[config.mk]
export PLATFORM = asap7
export DESIGN_NAME = ov_stream_tx_flat
export DESIGN_NICKNAME = d
export VERILOG_FILES = /design/src/rtl/ov_stream_pkg.sv /design/src/rtl/ov_stream_tx_if.sv /design/src/rtl/ov_stream_timing.sv /design/src/rtl/ov_stream_tx.sv /design/src/flat_wrapper.sv
export SDC_FILE = /design/constraint.sdc
export NUM_CORES = 1
export LEC_CHECK = 0
export BUFFER_PORTS_ARGS = -buffer_cell BUFx2_ASAP7_75t_R
export CAP_MARGIN = 20
export CELL_PAD_IN_SITES_DETAIL_PLACEMENT = 0
export CELL_PAD_IN_SITES_GLOBAL_PLACEMENT = 2
export CORE_ASPECT_RATIO = 0.9
export CORE_MARGIN = 1.2
export CORE_UTILIZATION = 39
export CORNER = TC
export DETAILED_ROUTE_END_ITERATION = 8
export GPL_TIMING_DRIVEN = 0
export PLACE_DENSITY = 0.84
export SYNTH_ARGS = -nofsm -noshare
export SYNTH_HDL_FRONTEND = slang
export SYNTH_HIERARCHICAL = 1
export SYNTH_MINIMUM_KEEP_SIZE = 0
export SYNTH_SLANG_ARGS = --single-unit
export TNS_END_PERCENT = 30
[constraint.sdc]
# times in ps, capacitances in fF
create_clock -name Pclk -period 420 [get_ports Pclk]
set_clock_uncertainty 15 [all_clocks]
set_input_delay 21 -clock Pclk [delete_from_list [all_inputs] [get_ports Pclk]]
set_output_delay 21 -clock Pclk [all_outputs]
set_load 5 [all_outputs]
[src/rtl/ov_stream_pkg.sv]
// Shared definitions for the OV7670-style stream path: FSM states and the
// RGB332 <-> two-byte mapping used by both this transmitter and the capture block.
package ov_stream_pkg;

    localparam int ADDR_W = 15;

    typedef enum logic [2:0] {
        S_IDLE   = 3'd0,
        S_VSYNC  = 3'd1,
        S_VBP    = 3'd2,
        S_LINE   = 3'd3,
        S_HBLANK = 3'd4,
        S_DONE   = 3'd5
    } state_t;

    // byte0 carries R in [6:4] and the top of G in [1:0]; unused bits are 0.
    function automatic logic [7:0] pack_byte0(input logic [7:0] p);
        pack_byte0 = {1'b0, p[7:5], 2'b00, p[4:3]};
    endfunction

    // byte1 carries the low bit of G in [7] and B in [4:3].
    function automatic logic [7:0] pack_byte1(input logic [7:0] p);
        pack_byte1 = {p[2], 2'b00, p[1:0], 3'b000};
    endfunction

    function automatic logic [7:0] unpack_pixel(input logic [7:0] b0, input logic [7:0] b1);
        unpack_pixel = {b0[6:4], b0[1:0], b1[7], b1[4:3]};
    endfunction

endpackage

[src/rtl/ov_stream_tx_if.sv]
// Frame-buffer read port plus the outgoing parallel video stream.
interface ov_stream_tx_if;
    import ov_stream_pkg::*;

    logic              rd_en;
    logic [ADDR_W-1:0] rd_addr;
    logic [7:0]        rd_data;
    logic              Vsync;
    logic              Href;
    logic [7:0]        D;

    modport master (
        output rd_en, rd_addr, Vsync, Href, D,
        input  rd_data
    );

    modport slave (
        input  rd_en, rd_addr, Vsync, Href, D,
        output rd_data
    );

endinterface

[src/rtl/ov_stream_timing.sv]
// Frame/line sequencer: FSM, phase/column/line counters, read strobe and
// address generation, and load strobes that tell the top which byte to drive.
module ov_stream_timing
    import ov_stream_pkg::*;
#(
    parameter int WIDTH   = 160,
    parameter int HEIGHT  = 120,
    parameter int VS_CYC  = 8,
    parameter int VBP_CYC = 4,
    parameter int HB_CYC  = 4
) (
    input  logic              i_clk,
    input  logic              i_rst,
    input  logic              i_enable,
    output logic              o_rd_en,
    output logic [ADDR_W-1:0] o_rd_addr,
    output logic              o_vsync,
    output logic              o_href,
    output logic              o_ld0,
    output logic              o_ld1,
    output logic              o_frame_done,
    output logic              o_busy
);

    localparam int NPIX   = WIDTH * HEIGHT;
    localparam int LW     = $clog2(HEIGHT + 1);
    localparam int CW     = $clog2(2 * WIDTH);
    localparam int PH_MAX = (VS_CYC > VBP_CYC) ? ((VS_CYC > HB_CYC) ? VS_CYC : HB_CYC)
                                               : ((VBP_CYC > HB_CYC) ? VBP_CYC : HB_CYC);
    localparam int PW     = $clog2(PH_MAX + 1);

    localparam logic [ADDR_W-1:0] LAST_ADDR = ADDR_W'(NPIX - 1);
    localparam logic [CW-1:0]     LAST_COL  = CW'(2 * WIDTH - 1);
    localparam logic [CW-1:0]     RD_COL_LIM = CW'(2 * WIDTH - 2);

    state_t            r_state;
    state_t            w_next;
    logic [PW-1:0]     r_cnt;
    logic [CW-1:0]     r_col;
    logic [LW-1:0]     r_line;
    logic [ADDR_W-1:0] r_addr;
    logic              r_vsync;
    logic              r_href;
    logic              w_rd_en;
    logic              w_more;

    assign w_more = (r_line < LW'(HEIGHT));

    always_ff @(posedge i_clk or posedge i_rst) begin
        if (i_rst) r_state <= S_IDLE;
        else       r_state <= w_next;
    end

    always_comb begin
        w_next = r_state;
        unique case (r_state)
            S_IDLE:   if (i_enable) w_next = S_VSYNC;
            S_VSYNC:  if (r_cnt == PW'(VS_CYC - 1)) w_next = S_VBP;
            S_VBP:    if (r_cnt == PW'(VBP_CYC - 1)) w_next = S_LINE;
            S_LINE:   if (r_col == LAST_COL) w_next = S_HBLANK;
            S_HBLANK: if (r_cnt == PW'(HB_CYC - 1)) w_next = w_more ? S_LINE : S_DONE;
            S_DONE:   w_next = i_enable ? S_VSYNC : S_IDLE;
            default:  w_next = S_IDLE;
        endcase
    end

    // Pixel k>0 is fetched on even line cycle 2k-2; pixel 0 two cycles before the line.
    always_comb begin
        w_rd_en = 1'b0;
        unique case (r_state)
            S_VBP:    w_rd_en = (r_cnt == PW'(VBP_CYC - 2));
            S_LINE:   w_rd_en = !r_col[0] && (r_col < RD_COL_LIM);
            S_HBLANK: w_rd_en = w_more && (r_cnt == PW'(HB_CYC - 2));
            default:  w_rd_en = 1'b0;
        endcase
    end

    always_ff @(posedge i_clk or posedge i_rst) begin
        if (i_rst) begin
            r_cnt   <= '0;
            r_col   <= '0;
            r_line  <= '0;
            r_addr  <= '0;
            r_vsync <= 1'b0;
            r_href  <= 1'b0;
        end else begin
            if ((w_next != r_state) || (r_state inside {S_IDLE, S_LINE}))
                r_cnt <= '0;
            else
                r_cnt <= r_cnt + PW'(1);

            if ((r_state == S_LINE) && (w_next == S_LINE))
                r_col <= r_col + CW'(1);
            else
                r_col <= '0;

            if (r_state == S_VSYNC)
                r_line <= '0;
            else if ((r_state == S_LINE) && (w_next == S_HBLANK))
                r_line <= r_line + LW'(1);

            // Address parks at the last pixel after the final read, then clears on DONE.
            if ((r_state == S_VSYNC) || (r_state == S_DONE))
                r_addr <= '0;
            else if (w_rd_en && (r_addr != LAST_ADDR))
                r_addr <= r_addr + ADDR_W'(1);

            r_vsync <= (w_next == S_VSYNC);
            r_href  <= (w_next == S_LINE);
        end
    end

    assign o_rd_en      = w_rd_en;
    assign o_rd_addr    = r_addr;
    assign o_vsync      = r_vsync;
    assign o_href       = r_href;
    assign o_ld0        = (w_next == S_LINE) && ((r_state != S_LINE) || r_col[0]);
    assign o_ld1        = (w_next == S_LINE) && (r_state == S_LINE) && !r_col[0];
    assign o_frame_done = (r_state == S_DONE);
    assign o_busy       = (r_state != S_IDLE);

endmodule

[src/rtl/ov_stream_tx.sv]
// Frame-buffer to OV7670-style stream replayer: timing sequencer plus the
// pixel hold register and two-byte RGB332 packing onto D.
module ov_stream_tx
    import ov_stream_pkg::*;
#(
    parameter int WIDTH   = 160,
    parameter int HEIGHT  = 120,
    parameter int VS_CYC  = 8,
    parameter int VBP_CYC = 4,
    parameter int HB_CYC  = 4
) (
    input  logic            Pclk,
    input  logic            rst,
    input  logic            enable,
    ov_stream_tx_if.master  bus,
    output logic            frame_done,
    output logic            busy
);

    logic              w_rd_en;
    logic [ADDR_W-1:0] w_rd_addr;
    logic              w_vsync;
    logic              w_href;
    logic              w_ld0;
    logic              w_ld1;
    logic [7:0]        r_hold;
    logic [7:0]        r_d;

    ov_stream_timing #(
        .WIDTH   (WIDTH),
        .HEIGHT  (HEIGHT),
        .VS_CYC  (VS_CYC),
        .VBP_CYC (VBP_CYC),
        .HB_CYC  (HB_CYC)
    ) u_timing (
        .i_clk        (Pclk),
        .i_rst        (rst),
        .i_enable     (enable),
        .o_rd_en      (w_rd_en),
        .o_rd_addr    (w_rd_addr),
        .o_vsync      (w_vsync),
        .o_href       (w_href),
        .o_ld0        (w_ld0),
        .o_ld1        (w_ld1),
        .o_frame_done (frame_done),
        .o_busy       (busy)
    );

    // rd_data is only guaranteed on its valid cycle, so byte1 comes from the held copy.
    always_ff @(posedge Pclk) begin
        if (w_ld0) r_hold <= bus.rd_data;
    end

    always_ff @(posedge Pclk or posedge rst) begin
        if (rst)        r_d <= '0;
        else if (w_ld0) r_d <= pack_byte0(bus.rd_data);
        else if (w_ld1) r_d <= pack_byte1(r_hold);
        else            r_d <= '0;
    end

    assign bus.rd_en   = w_rd_en;
    assign bus.rd_addr = w_rd_addr;
    assign bus.Vsync   = w_vsync;
    assign bus.Href    = w_href;
    assign bus.D       = r_d;

endmodule

[src/flat_wrapper.sv]
// flat-port wrapper written by rule: the top's interface ports become plain ports
module ov_stream_tx_flat import ov_stream_pkg::*;
#(
    parameter int WIDTH   = 160,
    parameter int HEIGHT  = 120,
    parameter int VS_CYC  = 8,
    parameter int VBP_CYC = 4,
    parameter int HB_CYC  = 4
)
  (Pclk, rst, enable, frame_done, busy, bus_rd_en, bus_rd_addr, bus_Vsync, bus_Href, bus_D, bus_rd_data);
  ov_stream_tx_if bus_i ();
  input  logic Pclk;
  input  logic rst;
  input  logic enable;
  output logic frame_done;
  output logic busy;
  output wire logic [$bits(bus_i.rd_en)-1:0] bus_rd_en;
  output wire logic [$bits(bus_i.rd_addr)-1:0] bus_rd_addr;
  output wire logic [$bits(bus_i.Vsync)-1:0] bus_Vsync;
  output wire logic [$bits(bus_i.Href)-1:0] bus_Href;
  output wire logic [$bits(bus_i.D)-1:0] bus_D;
  input wire logic [$bits(bus_i.rd_data)-1:0] bus_rd_data;
  assign bus_rd_en = bus_i.rd_en;
  assign bus_rd_addr = bus_i.rd_addr;
  assign bus_Vsync = bus_i.Vsync;
  assign bus_Href = bus_i.Href;
  assign bus_D = bus_i.D;
  assign bus_i.rd_data = bus_rd_data;
  ov_stream_tx #(.WIDTH(WIDTH), .HEIGHT(HEIGHT), .VS_CYC(VS_CYC), .VBP_CYC(VBP_CYC), .HB_CYC(HB_CYC)) u_core (.Pclk(Pclk), .rst(rst), .enable(enable), .bus(bus_i), .frame_done(frame_done), .busy(busy));
endmodule
## Word level (Yosys, flattened, before mapping)

Index checks and enable logic that the tools add are counted.

| cells by class | value |
|---|---|
| $add $sub $neg | 4 |
| magnitude comparators | 2 |
| eq/ne operators | 15 |
| muxes and demuxes | 17 |
| reduce and logical (&&, ||, !) cells | 16 |

Operator list:

| kind | number |
|---|---|
| two-way mux 15 bit | 2 |
| two-way mux 3 bit | 6 |
| case mux 3 bit (6 select lines) | 1 |
| two-way mux 8 bit | 2 |
| adder 15 x 1 -> 15 bit, second input constant | 1 |
| inequality test 15 bit, second input constant | 1 |
| two-way mux 7 bit | 2 |
| adder 9 x 1 -> 9 bit, second input constant | 1 |
| == test 3 x 2 -> 1 bit, second input constant | 3 |
| == test 3 bit, second input constant | 3 |
| == test 9 bit, second input constant | 1 |
| less-than comparator 9 bit, second input constant | 1 |
| two-way mux 9 bit | 1 |
| == test 4 x 2 -> 1 bit, second input constant | 2 |
| adder 7 x 1 -> 7 bit, second input constant | 1 |
| logical AND 1 bit | 7 |
| less-than comparator 7 bit, second input constant | 1 |
| == test 3 x 1 -> 1 bit, second input constant | 2 |
| nonzero test 2 bit | 3 |
| adder 4 x 1 -> 4 bit, second input constant | 1 |
| == test 4 x 3 -> 1 bit, second input constant | 1 |
| two-way mux 4 bit | 1 |
| zero test 3 bit | 1 |
| logical OR 1 bit | 3 |
| other kinds (6) | 6 |

| storage, ports and cells | value |
|---|---|
| flip-flop bits (word level) | 51 |

## Depth between registers and ports, before layout

| depth | value |
|---|---|
| depth in word-level cells | 9 |
| depth in mapped cells | 12 |

## Modules after synthesis

The synthesis kept the hierarchy.

By module, submodules not included:

| module | times used | cells an instance | area each (µm²) | sequential area each (µm²) |
|---|---|---|---|---|
| ov_stream_timing | 1 | 232 | 32.615 | 15.163 |
| ov_stream_tx | 1 | 35 | 5.526 | 3.528 |

## Worst setup path after synthesis

No wires, ideal clock.

| timing path | value |
|---|---|
| kind | register to register |
| start point | register u_core.u_timing.r_cnt[0] |
| end point | register u_core.r_d[3], in the netlist u_core/bus.D[3] |
| setup time | 18.7 ps |
| data arrival time | 343.9 ps |
| data required time | 386.3 ps |
| path slack | 42.4 ps |
| cell stages (with the launch flop) | 12 |
| buffers on the path | 3 |
| period minus slack after synthesis | 377.6 ps |
| cell sequence | DFFASRHQNx1 > OR3x1 > OR2x2 > AO33x2 > BUFx2 > AO21x1 > OR2x2 > BUFx2 > AND3x1 > BUFx6f > NOR2x2 > AND2x2 |

RTL lines:

| what | RTL line | text |
|---|---|---|
| start: declaration | ov_stream_timing.sv:38 | `logic [PW-1:0] r_cnt;` |
| start signal: assignment | ov_stream_timing.sv:90 | `r_cnt <= r_cnt + PW'(1);` |
| == test 4 x 2 -> 1 bit / == test 4 x 3 -> 1 bit (equally long branches) | ov_stream_timing.sv:59, ov_stream_timing.sv:61, ov_stream_timing.sv:58 |  |
| two-way mux 3 bit (on tied branches) | ov_stream_timing.sv:61, ov_stream_timing.sv:58, ov_stream_timing.sv:59 |  |
| case mux 3 bit (6 select lines) * | ov_stream_timing.sv:56 | `unique case (r_state)` |
| via u_core.u_timing.w_next[0] | ov_stream_timing.sv:37 | `state_t w_next;` |
| == test 3 x 2 -> 1 bit * | ov_stream_timing.sv:117 | `assign o_ld0 = (w_next == S_LINE) && ((r_state != S_LINE) \|\| r_col[0]);` |
| logical AND 1 bit * | ov_stream_timing.sv:117 |  |
| via u_core.w_ld0 | ov_stream_tx.sv:24 | `logic w_ld0;` |
| two-way mux 8 bit * | ov_stream_tx.sv:56 | `else if (w_ld0) r_d <= pack_byte0(bus.rd_data);` |
| end signal: assignment | ov_stream_tx.sv:56 |  |
| end signal: assignment | ov_stream_tx.sv:57 | `else if (w_ld1) r_d <= pack_byte1(r_hold);` |
| end: declaration | ov_stream_tx.sv:27 | `logic [7:0] r_d;` |

Mark *: on every way through the listed nets, which the timed path passes. The rest lies on a longest branch.
A chain may end at the register's enable or synchronous reset.

## Worst setup path in the final report

Same ends and word-level chain as after synthesis.

==> metrics.md <==
| Metric | Value |
|---|---|
| Result of the run | `complete, no violations` |
| Cell leakage power | `36.1 nW` |
| Critical path class | `reg2reg` |
| Number of iterations in the first detailed-routing pass | `3` |
| All-Layer GR Usage | `5.92%` |
| I/O pin cnt | `39` |
| Combinational Power Share | `51.5%` |
| Detail Route M4 WL | `39 µm` |
| Total Power | `0.000438 W` |
| Max cap viols | `0` |
| Delay-heaviest family, CP | `simple AND/OR/NAND/NOR gates` |
| Detailed-route vias per instance | `5.85` |
| Worst EP arrival | `433 ps` |
| Total stage count of the critical path | `11` |
| Die Y-Extent | `11.8 µm` |
| Post-detail-place hpwl | `513 µm` |
| Width of the chip | `12.8 µm` |
| Site Rows | `34` |
| Mean instance size in the synthesized netlist | `0.143 µm²` |
| Worst hold path depth | `5` |
| Routed Antenna Nets | `0` |
| Largest net degree at the start of global routing | `26` |
| Largest fanout on the critical path | `10` |
| Global-route wire length before repair | `1.17 mm` |
| Number of setup violations in the final report | `0` |
| Worst Setup Slack post-DPL | `14.9 ps` |
| Number of warnings reported in the yosys synthesis log | `34` |
| Htree depth | `2` |
| Worst path cell trace | `OR3x1 > OR2x2 > AO33x2 > BUFx2 > AO21x1 > OR2x2 > BUFx2 > AND3x1 > BUFx6f > NOR2x2 > AND2x2` |
| Core area | `95.2 µm²` |
| Worst-case vdd ir drop | `2.80 mV` |
| Die Area | `151 µm²` |
| Post-synthesis sequential element count | `50` |
| Part of the total power dissipated in the clock network | `16.8%` |
| Worst Slack Setup Final | `15.5 ps` |
| Worst max-slew margin expressed relative to the limit | `74.9%` |
| CTS tree | `done` |
| Largest buffer count on any clock path | `2` |
| Share of the clock period used by the worst path after layout | `96.3%` |
| Hold Path Sink | `u_core/bus.D[1]` |
| Length in cells of the worst reg-to-reg path | `11` |
| Non-Filler Cell Area, Final | `48.4 µm²` |
| Post-Syn Instances | `267` |
| Ant diodes | `0` |
| Final cell utilization of the core | `50.9%` |
| Clock net sink count | `50` |
| Number of distinct library cells after synthesis | `35` |
| Cell taking the most area after synthesis | `DFFASRHQNx1_ASAP7_75t_R` |
| Most frequent standard cell in the layout excluding fill and tap cells | `BUFx2_ASAP7_75t_R` |
| Worst hold path startpoint | `bus_rd_data[4]` |
| Most frequent cells in the layout | `BUFx2_ASAP7_75t_R, DFFASRHQNx1_ASAP7_75t_R, TIEHIx1_ASAP7_75t_R` |
| Sw Ratio | `43.0%` |
| Source-to-sink clock delay at the later pin of the worst-skew pair | `60 ps` |
| Data required time at the worst endpoint | `449 ps` |
| Transition time at the pin with the least slew margin | `80.4 ps` |
| Minimum clock period after layout | `405 ps` |
| Number of buffers and inverters on the critical path | `3` |
| Starting DRT DRC Count | `60` |
| RSZ-0062 raised after global routing | `no` |
| Fraction of final layout cells sized beyond drive strength 1 | `38.8%` |
| DR vias | `2690` |
| GR Overflow Total | `0` |
| Seq/Total Area, Yosys | `49.0%` |
| Power Internal | `0.000250 W` |
| Count of input and output buffers | `37` |
| Final hold viol count | `0` |
| Hold WC Path Type | `in2reg` |
| Clock buffers created by TritonCTS | `5` |
| Fraction of post-synthesis cell area in the top cell type by area | `46.7%` |
| R2R Setup Slk | `15 ps` |
| DR WL/cell | `1.52 µm` |
| Final net count | `402` |
| Sequential Power Share | `31.7%` |
| Critical Path Source Type | `flop` |
| Final weighted congestion in routability-driven placement | `0.547` |
| Reg-to-Reg End | `u_core/bus.D[3]` |
| Start of the worst register-to-register path | `u_core/u_timing/r_cnt[0]` |
| Timing-limited maximum frequency | `2470 MHz` |
| Number of DRC violations after detailed routing | `0` |
| Final total negative setup slack | `0 ps` |
| Cell chosen for the clock root | `BUFx2_ASAP7_75t_R` |
| Effective utilization at floorplan | `40.1%` |
| Post-Place Cell Area | `45.1 µm²` |
| Power per unit of standard cell area | `9040 nW/µm²` |
| Vias in the first global route | `2522` |
| CP max stage cell | `DFFASRHQNx1_ASAP7_75t_R` |
| Area overhead of the layout relative to synthesis | `27.0%` |
| Clock transition time at the flip-flop clock pins of the worst setup and hold paths | `48 ps` |
| Switching power total | `0.000189 W` |
| Max-slew violation total from the final report | `0` |
| Routed length on M3 | `319 µm` |
| M2 Routed Length | `317 µm` |
| Routed WL | `697 µm` |
| Max stage delay on crit path | `88 ps` |
| Cell types with the largest area share after synthesis | `DFFASRHQNx1_ASAP7_75t_R, AND3x1_ASAP7_75t_R, AND2x2_ASAP7_75t_R, OR3x1_ASAP7_75t_R, INVx1_ASAP7_75t_R` |
| Fill cell instance count of the final layout | `524` |
| Critical Path End Type | `flop` |
| Netlist area before placement | `38.1 µm²` |
final cells by class:
class                      count  area, µm²  area share (%)
multi-input combinational    162       16.6            34.2
tap                           68       1.98            4.09
clock inverter                 2      0.190           0.391
sequential                    50       18.7            38.6
tie                           48       2.10            4.33
clock buffer                   6      0.569            1.17
inverter                      39       1.75            3.61
buffer                        13       1.04            2.14
timing repair buffer          72       5.55            11.5
worst min-delay path, delay by kind of cell:
family / cells / cell delay [ps]
and+or+nand+nor: 1 / 17
buffers and inverters: 4 / 65
power groups by stage:
stage / logic, W / registers, W / clock network [W]
4_1_cts: 0.000223 / 0.000140 / 0.0000755
2_1_floorplan: 0.000177 / 0.000142 / 0
3_5_place_dp: 0.000212 / 0.000144 / 0
5_1_grt: 0.000238 / 0.000140 / 0.0000783
3_3_place_gp: 0.000210 / 0.000144 / 0
6_report: 0.000226 / 0.000139 / 0.0000735
flip-flops by register name, indices dropped and copies added, names as in the netlist:
name and flops:
u_core/u_timing/o_vsync 1, u_core/u_timing/o_href 1, u_core/u_timing/o_rd_addr 15, u_core/u_timing/r_cnt 4
u_core/u_timing/r_state 3, u_core/bus.D 7, u_core/u_timing/r_col 9, u_core/r_hold 3
u_core/u_timing/r_line 7
Yosys cell counts:
cell type / number
AND2x2_ASAP7_75t_R: 21
AND3x1_ASAP7_75t_R: 22
AND3x2_ASAP7_75t_R: 2
AND4x1_ASAP7_75t_R: 4
AND5x1_ASAP7_75t_R: 2
AO21x1_ASAP7_75t_R: 10
AO21x2_ASAP7_75t_R: 2
AO22x1_ASAP7_75t_R: 1
AO22x2_ASAP7_75t_R: 1
AO32x1_ASAP7_75t_R: 1
AO33x2_ASAP7_75t_R: 1
AOI211x1_ASAP7_75t_R: 2
AOI21x1_ASAP7_75t_R: 2
BUFx2_ASAP7_75t_R: 11
BUFx3_ASAP7_75t_R: 1
BUFx6f_ASAP7_75t_R: 1
DFFASRHQNx1_ASAP7_75t_R: 47
DFFHQNx1_ASAP7_75t_R: 3
INVx1_ASAP7_75t_R: 37
INVx2_ASAP7_75t_R: 2
NAND2x1_ASAP7_75t_R: 8
NOR2x1_ASAP7_75t_R: 6
NOR2x2_ASAP7_75t_R: 3
NOR3x1_ASAP7_75t_R: 1
OA211x2_ASAP7_75t_R: 2
OA21x2_ASAP7_75t_R: 6
OAI21x1_ASAP7_75t_R: 13
OR2x2_ASAP7_75t_R: 7
OR3x1_ASAP7_75t_R: 19
OR4x1_ASAP7_75t_R: 13
OR5x1_ASAP7_75t_R: 3
TIEHIx1_ASAP7_75t_R: 2
TIELOx1_ASAP7_75t_R: 1
XNOR2x2_ASAP7_75t_R: 5
XOR2x2_ASAP7_75t_R: 5
cell families after synthesis:
group | Yosys count | synth area share [%]
buffers and inverters | 52 | 7.26
AO/OA/AOI/OAI | 41 | 12.0
flip-flops | 50 | 49.0
XOR/XNOR | 10 | 4.20
other | 3 | 0.344
AND/OR/NAND/NOR | 111 | 27.2
through the flow:
step	std cells	hold WS [ps]
final	460	6.81
after floorplan	312	-0.420
after global routing	460	2.45
after detailed placement	418	22.9
after global placement	417	20.7
after CTS	456	3.06
how the worst max path moves through the flow:
stage                            to                startpoint
floorplan           u_core/bus.D[3]  u_core/u_timing/r_cnt[0]
global placement    u_core/bus.D[3]  u_core/u_timing/r_col[1]
detailed placement  u_core/bus.D[3]  u_core/u_timing/r_col[1]
CTS                 u_core/bus.D[3]  u_core/u_timing/r_col[1]
global route        u_core/bus.D[3]  u_core/u_timing/r_cnt[0]
finish              u_core/bus.D[3]  u_core/u_timing/r_cnt[0]
layer usage:
layer  global-route usage (%)  vias up  part of all wire, %
M1                          -     1090                    -
M2                       14.6     1479                   45
M3                       11.2       99                   46
M4                       1.53       22                  5.6
M5                       1.65        0                  3.0
M6                          0        0                    0
M7                          0        -                    0
what timing repair did:
action / 4_1_cts / 5_1_grt
hold buffers: 30 / 0
hold endpoints to repair: 33 / 0
resized for setup: 0 / 1
setup buffers: 0 / 4
setup endpoints to repair: 0 / 5
Power figures use the tool's default switching activity.
